This run uses the IHP SG13G2 PDK with a modified .lib file. The gates' delay, capacitance and power values were changed, so the results differ from those of the original IHP SG13G2. The other PDK files (.lef, .gds, wire RC) are unchanged.

**config.mk**
```make
export PLATFORM = ihp-sg13g2
export DESIGN_NAME = mem_arbiter
export DESIGN_NICKNAME = d
export VERILOG_FILES = /design/src/rtl/mem_arbiter.sv
export SDC_FILE = /design/constraint.sdc
export NUM_CORES = 1
export LEC_CHECK = 0
export BUFFER_PORTS_ARGS = -buffer_cell sg13g2_buf_2
export CELL_PAD_IN_SITES_DETAIL_PLACEMENT = 1
export CELL_PAD_IN_SITES_GLOBAL_PLACEMENT = 1
export CORE_AREA = 20 20 102 105
export CTS_CLUSTER_SIZE = 6
export DETAILED_ROUTE_END_ITERATION = 12
export DIE_AREA = 0 0 122 125
export GPL_ROUTABILITY_DRIVEN = 0
export LIB_FILES = /design/modified/sg13g2_stdcell_typ_1p20V_25C.lib
export PLACE_DENSITY = 0.95
export SLEW_MARGIN = 20
export SYNTH_ARGS = -nofsm -noshare
export SYNTH_HDL_FRONTEND = slang
export SYNTH_SLANG_ARGS = --single-unit
```
**constraint.sdc**
```tcl
create_clock -name clk -period 1.6 [get_ports clk]
set_input_delay 0.32 -clock clk [delete_from_list [all_inputs] [get_ports clk]]
set_output_delay 0.32 -clock clk [all_outputs]
set_load 0.02 [all_outputs]
```
**src/rtl/mem_arbiter.sv**
```systemverilog
// Round-robin two-requester front end for a single-port memory: latches the winner, sequences the access, pulses ack.
// Optional MEM_ARB_LOCK_EN lets a winner holding its lock input keep priority for back-to-back accesses.
module mem_arbiter #(
    parameter int AW     = 2,
    parameter int DW     = 8,
    parameter int RD_LAT = 1
) (
    input  logic          clk,
    input  logic          rst_n,
    input  logic          req_a,
    input  logic          we_a,
    input  logic [AW-1:0] addr_a,
    input  logic [DW-1:0] wdata_a,
    input  logic          lock_a,
    output logic          ack_a,
    input  logic          req_b,
    input  logic          we_b,
    input  logic [AW-1:0] addr_b,
    input  logic [DW-1:0] wdata_b,
    input  logic          lock_b,
    output logic          ack_b,
    output logic [DW-1:0] rdata,
    output logic          busy,
    output logic          mem_en,
    output logic          mem_rw,
    output logic [AW-1:0] mem_addr,
    output logic [DW-1:0] mem_din,
    input  logic [DW-1:0] mem_dout
);

    typedef enum logic [1:0] {IDLE, ISSUE, WAIT, DONE} state_t;

    localparam logic [1:0] CNT_INIT = (RD_LAT > 0) ? 2'(RD_LAT - 1) : 2'd0;

    state_t        state_q, state_d;
    logic          prio_q, prio_d;     // 0 = A has priority, 1 = B
    logic          win_q, win_d;       // winner of the current access, 0 = A
    logic          we_q, we_d;
    logic [1:0]    cnt_q, cnt_d;
    logic          ack_a_q, ack_a_d;
    logic          ack_b_q, ack_b_d;
    logic [DW-1:0] rdata_q, rdata_d;
    logic          busy_q, busy_d;
    logic          mem_en_q, mem_en_d;
    logic          mem_rw_q, mem_rw_d;
    logic [AW-1:0] mem_addr_q, mem_addr_d;
    logic [DW-1:0] mem_din_q, mem_din_d;
    logic          grant_b;
    logic          to_done;
    logic          lock_win;

`ifdef MEM_ARB_LOCK_EN
    assign lock_win = win_q ? lock_b : lock_a;
`else
    logic lock_unused;
    assign lock_unused = lock_a | lock_b;
    assign lock_win    = 1'b0;
`endif

    // B wins when it is alone, or when both ask and B holds priority
    assign grant_b = (req_b && !req_a) || (req_a && req_b && prio_q);

    always_comb begin
        state_d    = state_q;
        prio_d     = prio_q;
        win_d      = win_q;
        we_d       = we_q;
        cnt_d      = cnt_q;
        rdata_d    = rdata_q;
        mem_en_d   = 1'b0;
        mem_rw_d   = 1'b0;
        mem_addr_d = mem_addr_q;
        mem_din_d  = mem_din_q;
        to_done    = 1'b0;

        unique case (state_q)
            IDLE: begin
                if (req_a || req_b) begin
                    win_d      = grant_b;
                    we_d       = grant_b ? we_b : we_a;
                    mem_addr_d = grant_b ? addr_b : addr_a;
                    mem_din_d  = grant_b ? wdata_b : wdata_a;
                    mem_en_d   = 1'b1;
                    mem_rw_d   = grant_b ? we_b : we_a;
                    state_d    = ISSUE;
                end
            end
            ISSUE: begin
                if (we_q) begin
                    to_done = 1'b1;
                end else if (RD_LAT == 0) begin
                    rdata_d = mem_dout;
                    to_done = 1'b1;
                end else begin
                    cnt_d   = CNT_INIT;
                    state_d = WAIT;
                end
            end
            WAIT: begin
                if (cnt_q == 2'd0) begin
                    rdata_d = mem_dout;
                    to_done = 1'b1;
                end else begin
                    cnt_d = cnt_q - 2'd1;
                end
            end
            DONE: begin
                prio_d  = lock_win ? win_q : ~win_q;
                state_d = IDLE;
            end
            default: state_d = IDLE;
        endcase

        if (to_done) begin
            state_d = DONE;
        end
        ack_a_d = to_done && !win_q;
        ack_b_d = to_done && win_q;
        busy_d  = (state_d != IDLE);
    end

    always_ff @(posedge clk) begin
        if (!rst_n) begin
            state_q    <= IDLE;
            prio_q     <= 1'b0;
            win_q      <= 1'b0;
            we_q       <= 1'b0;
            cnt_q      <= 2'd0;
            ack_a_q    <= 1'b0;
            ack_b_q    <= 1'b0;
            rdata_q    <= '0;
            busy_q     <= 1'b0;
            mem_en_q   <= 1'b0;
            mem_rw_q   <= 1'b0;
            mem_addr_q <= '0;
            mem_din_q  <= '0;
        end else begin
            state_q    <= state_d;
            prio_q     <= prio_d;
            win_q      <= win_d;
            we_q       <= we_d;
            cnt_q      <= cnt_d;
            ack_a_q    <= ack_a_d;
            ack_b_q    <= ack_b_d;
            rdata_q    <= rdata_d;
            busy_q     <= busy_d;
            mem_en_q   <= mem_en_d;
            mem_rw_q   <= mem_rw_d;
            mem_addr_q <= mem_addr_d;
            mem_din_q  <= mem_din_d;
        end
    end

    assign ack_a    = ack_a_q;
    assign ack_b    = ack_b_q;
    assign rdata    = rdata_q;
    assign busy     = busy_q;
    assign mem_en   = mem_en_q;
    assign mem_rw   = mem_rw_q;
    assign mem_addr = mem_addr_q;
    assign mem_din  = mem_din_q;

endmodule
```
**ihp-sg13g2_excerpts/config.mk**
```make
# Some lines of ihp-sg13g2/config.mk
# The design's config.mk overrides what is set with ?=.
export DONT_USE_CELLS += \
sg13g2_lgcp_1 \
sg13g2_sighold \
sg13g2_slgcp_1 \
sg13g2_dfrbp_2
export IO_PLACER_V ?= Metal2
export IO_PLACER_H ?= Metal3
export CORE_MARGIN ?= 17.5
export PLACE_DENSITY ?= 0.65
export MIN_ROUTING_LAYER    ?= Metal2
export MAX_ROUTING_LAYER    ?= Metal5
```
**ihp-sg13g2_excerpts/tech.lef**
```lef
# Some lines of ihp-sg13g2/lef/sg13g2_tech.lef
LAYER Metal2
  TYPE ROUTING ;
  DIRECTION VERTICAL ;
  PITCH 0.48 ;
  WIDTH 0.20 ;
END Metal2
LAYER Metal3
  TYPE ROUTING ;
  DIRECTION HORIZONTAL ;
  PITCH 0.42 ;
  WIDTH 0.20 ;
END Metal3
LAYER Metal4
  TYPE ROUTING ;
  DIRECTION VERTICAL ;
  PITCH 0.48 ;
  WIDTH 0.20 ;
END Metal4
LAYER Metal5
  TYPE ROUTING ;
  DIRECTION HORIZONTAL ;
  PITCH 0.42 ;
  WIDTH 0.20 ;
END Metal5
# Some lines of ihp-sg13g2/lef/sg13g2_stdcell.lef
SITE CoreSite
  CLASS CORE ;
  SIZE 0.48 BY 3.78 ;
END CoreSite
```
**ihp-sg13g2_excerpts/setRC.tcl**
```tcl
# Some lines of ihp-sg13g2/setRC.tcl
# Resistance in kohm and capacitance in pF, per um of wire. Final timing uses extracted values instead.
set_layer_rc -layer Metal2 -resistance 2.53519E-03 -capacitance 1.69121E-04
set_layer_rc -layer Metal3 -resistance 1.54329E-03 -capacitance 1.82832E-04
set_layer_rc -layer Metal4 -resistance 6.31424E-04 -capacitance 1.66454E-04
set_layer_rc -layer Metal5 -resistance 6.84051E-04 -capacitance 8.57431E-05
set_wire_rc -signal -resistance 2.07259E-03 -capacitance 1.73072E-04
set_wire_rc -clock -resistance 2.48603E-03 -capacitance 1.44812E-04
```
**ihp-sg13g2_excerpts/modified/cells.lib**
```liberty
/* modified .lib (not the original values) */
/* An excerpt, not the whole library; the values are the modified ones that the flow read. Cells:
   for some kinds of gate, the type with the most total area after synthesis. Some cells of the
   worst setup path after layout are included. Delay tables are given for some arcs of that path,
   cut to the rows and columns near its slews and loads. Where several tables fit an arc's edges,
   the slowest sets its delay; tables that set no delay on this path are left out. Further tables
   are examples, with their first few index points only. Everything else is left out. */
/* /design/modified/sg13g2_stdcell_typ_1p20V_25C.lib (modified) */
library (sg13g2_stdcell_typ_1p20V_25C) {
  delay_model : table_lookup;
  capacitive_load_unit (1,pf);
  leakage_power_unit : "1pW";
  time_unit : "1ns";
  voltage_unit : "1V";
  nom_voltage : 1.2;
  power_lut_template (POWER_7x7ds1) {
    variable_1 : input_transition_time;
    variable_2 : total_output_net_capacitance;
  }
  lu_table_template (TIMING_DELAY_7x7ds1) {
    variable_1 : input_net_transition;
    variable_2 : total_output_net_capacitance;
  }
  power_lut_template (passive_POWER_7x1ds1) {
    variable_1 : input_transition_time;
  }
  cell (sg13g2_a221oi_1) {
    area : 14.5152;
    cell_leakage_power : 175.22;
    pin (Y) {
      direction : "output";
      function : "!((A1*A2)+(B1*B2)+C1)";
      max_capacitance : 0.3;
      timing () {
        related_pin : "A2";
        timing_sense : negative_unate;
        timing_type : combinational;
        when : "(A1 * B1 * !B2 * !C1)";
        cell_rise (TIMING_DELAY_7x7ds1) {
          index_1 ("0.0186, 0.0966, 0.174, 0.3294");
          index_2 ("0.001, 0.0234");
          values ( \
            "0.0925244, 0.248258", \
            "0.116133, 0.272846", \
            "0.132171, 0.291113", \
            "0.156177, 0.32412" \
          );
        }
      }
      internal_power () {
        related_pin : "C1";
        rise_power (POWER_7x7ds1) {
          index_1 ("0.0186, 0.0966");
          index_2 ("0.001, 0.0234, 0.039");
          values ( \
            "0.00330084, 0.0035776, 0.00357852", \
            "0.00317393, 0.00336593, 0.00339656" \
          );
        }
      }
    }
    pin (A1) {
      direction : "input";
      capacitance : 0.00418284;
      rise_capacitance : 0.00414716;
      fall_capacitance : 0.00421851;
    }
    pin (A2) {
      direction : "input";
      capacitance : 0.00423348;
      rise_capacitance : 0.00430157;
      fall_capacitance : 0.00416541;
    }
    pin (B1) {
      direction : "input";
      capacitance : 0.00412359;
      rise_capacitance : 0.00411186;
      fall_capacitance : 0.00413532;
    }
    pin (B2) {
      direction : "input";
      capacitance : 0.00425903;
      rise_capacitance : 0.0043502;
      fall_capacitance : 0.00416788;
    }
    pin (C1) {
      direction : "input";
      capacitance : 0.00402682;
      rise_capacitance : 0.00413605;
      fall_capacitance : 0.00391759;
    }
  }
  cell (sg13g2_and2_1) {
    area : 9.072;
    cell_leakage_power : 247.698;
    pin (X) {
      direction : "output";
      function : "(A*B)";
      max_capacitance : 0.3;
      timing () {
        related_pin : "A";
        timing_sense : positive_unate;
        timing_type : combinational;
        cell_rise (TIMING_DELAY_7x7ds1) {
          index_1 ("0.0186, 0.0966");
          index_2 ("0.001, 0.0234");
          values ( \
            "0.0477342, 0.097259", \
            "0.0709108, 0.121136" \
          );
        }
      }
    }
    pin (A) {
      direction : "input";
      capacitance : 0.00266969;
      rise_capacitance : 0.00267159;
      fall_capacitance : 0.00266778;
    }
    pin (B) {
      direction : "input";
      capacitance : 0.00266293;
      rise_capacitance : 0.00271897;
      fall_capacitance : 0.00260688;
    }
  }
  cell (sg13g2_buf_1) {
    area : 7.2576;
    cell_leakage_power : 146.722;
    pin (X) {
      direction : "output";
      function : "A";
      max_capacitance : 0.3;
      timing () {
        related_pin : "A";
        timing_sense : positive_unate;
        timing_type : combinational;
        cell_fall (TIMING_DELAY_7x7ds1) {
          index_1 ("0.0966, 0.174");
          index_2 ("0.039, 0.0648");
          values ( \
            "0.120418, 0.159477", \
            "0.134995, 0.174158" \
          );
        }
      }
    }
    pin (A) {
      direction : "input";
      capacitance : 0.00264817;
      rise_capacitance : 0.00268249;
      fall_capacitance : 0.00261384;
    }
  }
  cell (sg13g2_dfrbpq_1) {
    area : 48.9888;
    cell_leakage_power : 638.145;
    pin (Q) {
      direction : "output";
      function : "IQ";
      max_capacitance : 0.3;
      timing () {
        related_pin : "CLK";
        timing_sense : non_unate;
        timing_type : rising_edge;
        cell_fall (TIMING_DELAY_7x7ds1) {
          index_1 ("0.0186, 0.0966");
          index_2 ("0.0234, 0.039, 0.0648");
          values ( \
            "0.190297, 0.221795, 0.273782", \
            "0.224636, 0.256259, 0.308218" \
          );
        }
      }
    }
    pin (CLK) {
      direction : "input";
      capacitance : 0.00371137;
      rise_capacitance : 0.00397893;
      fall_capacitance : 0.00339922;
      internal_power () {
        rise_power (passive_POWER_7x1ds1) {
          index_1 ("0.0186, 0.0966, 0.174");
          values ( \
            "0.0101631, 0.00980766, 0.00983195" \
          );
        }
      }
    }
    pin (D) {
      direction : "input";
      capacitance : 0.00190229;
      rise_capacitance : 0.00188877;
      fall_capacitance : 0.00191582;
    }
    pin (RESET_B) {
      direction : "input";
      capacitance : 0.00681612;
      rise_capacitance : 0.00682943;
      fall_capacitance : 0.00680503;
    }
    ff (IQ,IQN) {
      clear : "RESET_B'";
      clocked_on : "CLK";
      next_state : "D";
    }
  }
  cell (sg13g2_inv_1) {
    area : 5.4432;
    cell_leakage_power : 98.915;
    pin (Y) {
      direction : "output";
      function : "!(A)";
      max_capacitance : 0.3;
      timing () {
        related_pin : "A";
        timing_sense : negative_unate;
        timing_type : combinational;
        cell_rise (TIMING_DELAY_7x7ds1) {
          index_1 ("0.0186, 0.0966");
          index_2 ("0.001, 0.0234, 0.039");
          values ( \
            "0.0211816, 0.0874438, 0.131981", \
            "0.0410284, 0.1312, 0.177512" \
          );
        }
      }
    }
    pin (A) {
      direction : "input";
      capacitance : 0.00338359;
      rise_capacitance : 0.00344466;
      fall_capacitance : 0.00332254;
    }
  }
  cell (sg13g2_mux2_1) {
    area : 18.144;
    cell_leakage_power : 312.851;
    pin (X) {
      direction : "output";
      function : "(!S*A0)+(S*A1)";
      max_capacitance : 0.3;
      timing () {
        related_pin : "A0";
        timing_sense : positive_unate;
        timing_type : combinational;
        cell_rise (TIMING_DELAY_7x7ds1) {
          index_1 ("0.0186, 0.0966");
          index_2 ("0.001, 0.0234");
          values ( \
            "0.0762072, 0.144328", \
            "0.110464, 0.178905" \
          );
        }
      }
    }
    pin (A0) {
      direction : "input";
      capacitance : 0.00291958;
      rise_capacitance : 0.00296416;
      fall_capacitance : 0.00287498;
    }
    pin (A1) {
      direction : "input";
      capacitance : 0.00302884;
      rise_capacitance : 0.00307325;
      fall_capacitance : 0.00298444;
    }
    pin (S) {
      direction : "input";
      capacitance : 0.00530283;
      rise_capacitance : 0.00535142;
      fall_capacitance : 0.00525423;
    }
  }
  cell (sg13g2_nand2_1) {
    area : 7.2576;
    pin (Y) {
      direction : "output";
      function : "!(A*B)";
      max_capacitance : 0.3;
      timing () {
        related_pin : "A";
        timing_sense : negative_unate;
        timing_type : combinational;
        cell_fall (TIMING_DELAY_7x7ds1) {
          index_1 ("0.0966, 0.174");
          index_2 ("0.0234, 0.039");
          values ( \
            "0.157319, 0.218668", \
            "0.191138, 0.25668" \
          );
        }
      }
    }
    pin (A) {
      direction : "input";
      capacitance : 0.00438661;
      rise_capacitance : 0.00445001;
      fall_capacitance : 0.00432321;
    }
    pin (B) {
      direction : "input";
      capacitance : 0.00452674;
      rise_capacitance : 0.00470597;
      fall_capacitance : 0.0043475;
    }
  }
  cell (sg13g2_nand3_1) {
    area : 9.072;
    cell_leakage_power : 131.649;
    pin (Y) {
      direction : "output";
      function : "!(A*B*C)";
      max_capacitance : 0.3;
    }
    pin (A) {
      direction : "input";
      capacitance : 0.00437725;
      rise_capacitance : 0.00443192;
      fall_capacitance : 0.00432258;
    }
    pin (B) {
      direction : "input";
      capacitance : 0.00457442;
      rise_capacitance : 0.00473466;
      fall_capacitance : 0.00441419;
    }
    pin (C) {
      direction : "input";
      capacitance : 0.00452834;
      rise_capacitance : 0.00471238;
      fall_capacitance : 0.0043443;
    }
  }
  cell (sg13g2_nor2_2) {
    area : 10.8864;
    cell_leakage_power : 218.937;
    pin (Y) {
      direction : "output";
      function : "!(A+B)";
      max_capacitance : 0.3;
      timing () {
        related_pin : "A";
        timing_sense : negative_unate;
        timing_type : combinational;
        cell_rise (TIMING_DELAY_7x7ds1) {
          index_1 ("0.0966, 0.174, 0.3294");
          index_2 ("0.001, 0.0234");
          values ( \
            "0.0721373, 0.157433", \
            "0.085779, 0.184839", \
            "0.101937, 0.228255" \
          );
        }
      }
    }
    pin (A) {
      direction : "input";
      capacitance : 0.00737022;
      rise_capacitance : 0.00731215;
      fall_capacitance : 0.00742828;
    }
    pin (B) {
      direction : "input";
      capacitance : 0.00711749;
      rise_capacitance : 0.00730392;
      fall_capacitance : 0.00693104;
    }
  }
  cell (sg13g2_o21ai_1) {
    area : 9.072;
    cell_leakage_power : 151.968;
    pin (Y) {
      direction : "output";
      function : "!((A1+A2)*B1)";
      max_capacitance : 0.3;
      timing () {
        related_pin : "A1";
        timing_sense : negative_unate;
        timing_type : combinational;
        cell_rise (TIMING_DELAY_7x7ds1) {
          index_1 ("0.0186, 0.0966");
          index_2 ("0.001, 0.0234");
          values ( \
            "0.0454522, 0.152066", \
            "0.0648368, 0.174102" \
          );
        }
      }
      internal_power () {
        related_pin : "B1";
        rise_power (POWER_7x7ds1) {
          index_1 ("0.0186, 0.0966, 0.174");
          index_2 ("0.001, 0.0234");
          values ( \
            "0.00153626, 0.00200214", \
            "0.00139714, 0.00178803", \
            "0.00153165, 0.00165681" \
          );
        }
      }
    }
    pin (A1) {
      direction : "input";
      capacitance : 0.00370871;
      rise_capacitance : 0.0038106;
      fall_capacitance : 0.00360681;
    }
    pin (A2) {
      direction : "input";
      capacitance : 0.00367466;
      rise_capacitance : 0.00388029;
      fall_capacitance : 0.00346903;
    }
    pin (B1) {
      direction : "input";
      capacitance : 0.00353059;
      rise_capacitance : 0.00362958;
      fall_capacitance : 0.0034316;
    }
  }
  cell (sg13g2_or2_1) {
    area : 9.072;
    cell_leakage_power : 170.045;
    pin (X) {
      direction : "output";
      function : "(A+B)";
      max_capacitance : 0.3;
      timing () {
        related_pin : "A";
        timing_sense : positive_unate;
        timing_type : combinational;
        cell_rise (TIMING_DELAY_7x7ds1) {
          index_1 ("0.0186, 0.0966, 0.174");
          index_2 ("0.001, 0.0234");
          values ( \
            "0.064258, 0.139469", \
            "0.106625, 0.182432", \
            "0.133947, 0.210745" \
          );
        }
      }
    }
    pin (A) {
      direction : "input";
      capacitance : 0.00264156;
      rise_capacitance : 0.00263145;
      fall_capacitance : 0.00265166;
    }
    pin (B) {
      direction : "input";
      capacitance : 0.00245792;
      rise_capacitance : 0.00251339;
      fall_capacitance : 0.00240244;
    }
  }
  cell (sg13g2_tiehi) {
    area : 7.2576;
    cell_leakage_power : 96.9704;
    pin (L_HI) {
      direction : "output";
      function : "1";
    }
  }
}
```
Results with the modified .lib:
* Yosys cells after proc, flatten, opt, wreduce, memory -nomap -nowiden
Cells that the tools add are included.
** Operators by class
- Bitwise logic cells :: 1
- Muxes and demuxes :: 14
- Add/sub/neg operators :: 1
- Reductions and logical operators :: 18
- Equality and inequality tests :: 5
** Operators with widths (number)
- 2-to-1 mux 2 bit :: 6
- 2-to-1 mux 8 bit :: 1
- case mux 2 bit (3 select lines) :: 1
- AND reduction 2 bit :: 3
- AND reduction 3 bit :: 2
- logical AND 1 bit :: 5
- equality test 2 bit, second input constant :: 2
- logical NOT 2 bit :: 2
- 2-to-1 mux 1 bit :: 4
- inequality test 2 bit, second input constant :: 2
- case mux 2 bit (2 select lines) :: 1
- nonzero test 2 bit :: 2
- equality test 2 x 1 -> 1 bit, second input constant :: 1
- logical NOT 1 bit :: 2
- logical OR 1 bit :: 2
- case mux 1 bit (2 select lines) :: 1
- subtractor 2 x 1 -> 2 bit, second input constant :: 1
- inverter 1 bit :: 1
** Storage, ports and cells
- Input bits :: 36
- Output and inout port bits :: 23
- Logic and storage cells :: 52
- Bits in registers :: 30

* Depth between registers and ports, before layout
- Depth after elaboration :: 5
- Depth in mapped cells :: 4
- Depth with buffers taken out :: 3

* Worst setup path after synthesis
Ideal clock, no wire load.
- Path kind :: input to register
- Start point :: in req_a
- End point :: reg mem_addr_q[0] (netlist: mem_addr[0])
- Data arrival time :: 0.712 ns
- Path slack :: 0.771 ns
- Setup time :: 0.116 ns
- Path buffers :: 1
- Stages :: 4
- Cells stage by stage :: nand2b_1 -> buf_1 -> a221oi_1 -> a221oi_1
** On the way
- Longest elaborated chain between the ends :: 4
** RTL lines
- start: declaration :: RTL line 10 : input logic req_a,
- logical NOT 1 bit or logical AND 1 bit (tied branches) :: RTL line 61 : assign grant_b = (req_b && !req_a) || (req_a && req_b && prio_q);
- logical AND 1 bit :: RTL line 61
- logical OR 1 bit :: RTL line 61
- 2-to-1 mux 2 bit :: RTL line 81 : mem_addr_d = grant_b ? addr_b : addr_a;
- end signal: assignment :: RTL line 149 : mem_addr_q <= mem_addr_d;
- end: declaration :: RTL line 46 : logic [AW-1:0] mem_addr_q, mem_addr_d;
Several ways; a longest one is shown, not always the timed one.
A chain may end at the register's enable or synchronous reset.

* Final worst setup path
- Start point :: reg state_q[0]
- End point :: reg mem_addr_q[0] (netlist: mem_addr[0])
** On the way
- Longest elaborated chain between the ends :: 2
** RTL lines
- start: declaration :: RTL line 35 : state_t state_q, state_d;
- start signal: assignment :: RTL line 138 : state_q <= state_d;
- logical NOT 2 bit :: RTL line 76 : unique case (state_q)
- AND reduction 2 bit (no source line)
No other way between the ends.

* Cells and area after synthesis, for the excerpt's cell types
** Instances and area
- dfrbpq_1 :: number 30, total area 1469.7 µm²
- a221oi_1 :: number 23, total area 333.8 µm²
- o21ai_1 :: number 21, total area 190.5 µm²
- and2_1 :: number 12, total area 108.9 µm²
- nand3_1 :: number 11, total area 99.8 µm²
- inv_1 :: number 18, total area 98.0 µm²
- buf_1 :: number 10, total area 72.6 µm²
- nand2_1 :: number 5, total area 36.3 µm²
- nor2_2 :: number 2, total area 21.8 µm²
- mux2_1 :: number 1, total area 18.1 µm²
- or2_1 :: number 2, total area 18.1 µm²
- tiehi :: number 1, total area 7.3 µm²
- types not in the excerpt (10) :: number 25, total area 246.7 µm²
- all cells :: number 161, total area 2721.6 µm²

* Slew, load and delay along the final worst setup path
Loads are pin plus wire capacitance. Wire resistance can move a delay away from a plain table lookup.
** Launch
- Path kind :: register to register
- Launch clock arrival :: 0.1475 ns
** Arcs
- dfrbpq_1 :: timing arc CLK->Q, transitions rise->fall, input wire delay 0.0000 ns, slew at the input 0.0265 ns, load capacitance 0.0375 pF, arc delay 0.2218 ns
- nor2_2 :: timing arc A->Y, transitions fall->rise, input wire delay 0.0004 ns, slew at the input 0.1091 ns, load capacitance 0.0231 pF, arc delay 0.1606 ns
- nand2_1 :: timing arc A->Y, transitions rise->fall, input wire delay 0.0004 ns, slew at the input 0.1352 ns, load capacitance 0.0279 pF, arc delay 0.1923 ns
- buf_1 :: timing arc A->X, transitions fall->fall, input wire delay 0.0005 ns, slew at the input 0.1669 ns, load capacitance 0.0450 pF, arc delay 0.1423 ns
- a221oi_1 :: timing arc A2->Y, transitions fall->rise, input wire delay 0.0010 ns, slew at the input 0.0985 ns, load capacitance 0.0047 pF, arc delay 0.1426 ns
** End of the path
- Data arrival time :: 1.0095 ns
- Required time :: 1.6228 ns
- Path slack :: 0.6133 ns

Results with the modified .lib:
==> metrics.md <==
| Metric | Value |
|---|---|
| Input/output buffers | between 50 and 60 |
| Clock latency of the later-clocked register in the worst-skew pair | 0.15 ns |
| Maximum number of pins on one net before global-route repair | 9 |
| Final total negative setup slack | 0 ns |
| Avg Vias per Cell | 5.47 |
| Global-route wire length before repair | 9940 um |
| Fin crit share | 61.7% |
| Worst Tran Pin Value | 0.261 ns |
| Part of the Yosys area used for sequential elements | 54.0% |
| Crit Path Max Fanout | 8 |
| Post-route core utilization | between 50% and 60% |
| Xor and xnor fraction of the mapped netlist area | 0% |
| Crit Reg-Reg Startpoint | state_q[0]$_SDFF_PN0_ |
| Clock sink count | 30 |
| GRT Resource Usage Total | 6.11% |
| Vias in the first global route | 1481 |
| Number of antenna violations at the first check in global routing | 0 |
| Area growth from synthesis to final layout | 31.8% |
| Rows | 21 |
| Mapped Cells | 161 |
| Peak supply drop | around 2.7 mV |
| Core area | 6480 um2 |
| TritonRoute pass-1 iters | 4 |
| Highest attainable clock frequency | 1010 MHz |
| Type of element capturing the critical path | flop |
| Drt drc | 0 |
| Worst clock skew | 0.00291 ns |
| Routed wire per std cell | 25.5 um |
| Area leader, netlist | sg13g2_dfrbpq_1 |
| Master cell of the clock root buffer | sg13g2_buf_4 |
| Number of buffers added to fix hold violations after cts | 0 |
| YS warnings | 1 |
| Worst setup startpoint | state_q[0]$_SDFF_PN0_ |
| CTS max path bufs | 2 |
| Routed wire length | 6620 um |
| Pins over their fanout limit | 0 |
| Fraction of the mapped netlist area in compound gates | between 20% and 30% |
| Power density normalized to cell area | 489 nW/um2 |
| Total design power | 1750 uW |
| Shortest period the worst path allows | roughly 0.99 ns |
| NumNets Final | around 300 |
| Crit path cell chain | nor2_2 > nand2_1 > buf_1 > a221oi_1 |
| Setup repair after global routing missed its margin | false |
| Top-Level Pins | a little under 60 |
| Class of the most critical hold timing path | reg -> reg |
| Number of register bits inferred by synthesis | 30 |
| Max-capacitance violation count | 0 |
| Multiplexer fraction of the synthesized cell area | 0.667% |
| Full die area | around 15000 um2 |
| Initial DRC Count | between 100 and 150 |
| Combinational family with the most area after synthesis | compound AO/OA/AOI/OAI gates |
| WP buf/inv | 1 |
| Standby leakage power | 0.263 uW |
| Inserted Clock Buffers | 9 |
| Antenna diode count | 0 |
| Initial standard-cell utilization of the core | 42.0% |
| Detailed Place HPWL | 5360 um |
| Die height | ~130 um |
| Critical path class | reg -> reg |
| Top library cells by usage in the layout, fill and taps aside | 56 x sg13g2_buf_2, 30 x sg13g2_dfrbpq_1, 30 x sg13g2_tiehi, 23 x sg13g2_a221oi_1, 21 x sg13g2_o21ai_1 |
| Tap cell instance count | 0 |
| Number of distinct standard cells referenced by the synthesized netlist | 22 |
| Run status | complete, no violations |
| Max_slew headroom | 89.6% |
| Simple-gate area share of the yosys netlist | 13.3% |
| Clock input transition at the sequential cells of the worst setup and hold paths | 0.03 ns |
| Data arrival time at the worst-slack endpoint | 1.01 ns |
| Post-Synthesis Mean Instance Area | 16.9 um2 |
| Kind of launch point of the worst setup path | flop |
| Vias | 1418 |
| Share of cells above drive strength 1 | a little over a quarter |
| Largest stage delay on the critical path | 0.22 ns |
| Post-cts repair resize count | 0 |
| Setup Viol. Count Final | 0 |
| Overall die width | 122 um |
| Commonest non-fill, non-tap cell in the layout | sg13g2_buf_2 |
| Number of max-slew violations in the final report | 0 |
| Hold Startpoint | win_q$_SDFFE_PN0P_ |
| Number of nets with antenna violations after detailed routing | 0 |
| Remaining global-route overflow | 0 |
| Max stage delay cell, worst path | sg13g2_dfrbpq_1 |
| Number of failing hold endpoints at the final stage | 0 |
| WP data required | approximately 1.6 ns |
| Clock tree from TritonCTS | built |
| Fraction of synthesized cell area taken by the top area cell type | 54.0% |
| Number of post-CTS setup repair buffers | 0 |
| Main area contributors after synthesis | sg13g2_dfrbpq_1 54%, sg13g2_a221oi_1 12%, sg13g2_o21ai_1 7.0% |
| Crit-path leading delay family | simple AND/OR/NAND/NOR gates |
| Number of H-tree levels | 3 |
| Post-Syn Area | 2720 um2 |
[layer usage]
metal   vias up  routed length (um)  GRT usage, %
Metal1      771                   -             -
Metal3       27                2690          9.15
Metal5        -                   1             0
Metal4        2                 138             0
Metal2      618                3790          16.0
[state kept, by name (all words and copies together) (netlist names)]
signal    count
mem_addr      2
mem_din       8
we_q          1
win_q         1
ack_b         1
mem_rw        1
ack_a         1
busy          1
mem_en        1
state_q       2
rdata         8
prio_q        1
cnt_q         2
[power by group]
group | switching, uW | internal (uW)
combinational | 221 | 94.8
clock | 214 | 147
sequential | 36.1 | 1040
total | 471 | 1280
[cells in the mapped netlist, drive strengths merged]
library cell,n
mux2,1
a21oi,12
a21o,2
tiehi,1
o21ai,21
nor2b,3
a22oi,1
nand2b,2
nand2,5
nor2,2
nor3,2
inv,18
or2,3
dfrbpq,30
buf,12
and2,12
a221oi,23
nand3,11
[logic make-up after synthesis]
kind of cell	after synthesis
compound gates	59
mux	1
other cells	1
simple gates	40
buf+inv	30
flops	30
[area by class of cell]
cell class                      instances  area, um2
Sequential cell                        30       1470
Clock inverter                          2       10.9
Timing Repair Buffer                   70        610
Tie cell                               30        218
Fill cell                             477       2890
Multi-Input combinational cell        100       1050
Clock buffer                            9        131
Inverter                               18       98.0
[path summary, 6_finish.rpt]
kind / end / slack, ns / cells past startpoint
max: mem_addr[0]$_SDFFE_PN0P_ / 0.61 / 4
max reg2reg: mem_addr[0]$_SDFFE_PN0P_ / 0.61 / 4
min: ack_a$_SDFF_PN0_ / 0.25 / 1
min reg2reg: ack_a$_SDFF_PN0_ / 0.25 / 1
[stage by stage]
stage,area (um2),worst slack [ns],instances,hold slack (ns)
2_1_floorplan,2930,0.771,190,0.231
3_3_place_gp,3450,0.521,248,0.236
3_5_place_dp,3450,0.498,248,0.245
4_1_cts,3590,0.601,259,0.251
5_1_grt,3590,0.524,259,0.265
6_report,3590,0.613,259,0.251
[worst register-to-register path, delay by kind of cell, from the launching register on]
family / cells / stage delay (ns)
AOI/OAI and AO/OA: 1 / 0.14
DFF: 1 / 0.22
buffers and inverters: 1 / 0.14
and+or+nand+nor: 2 / 0.35
(Power assumes the default switching activity.)
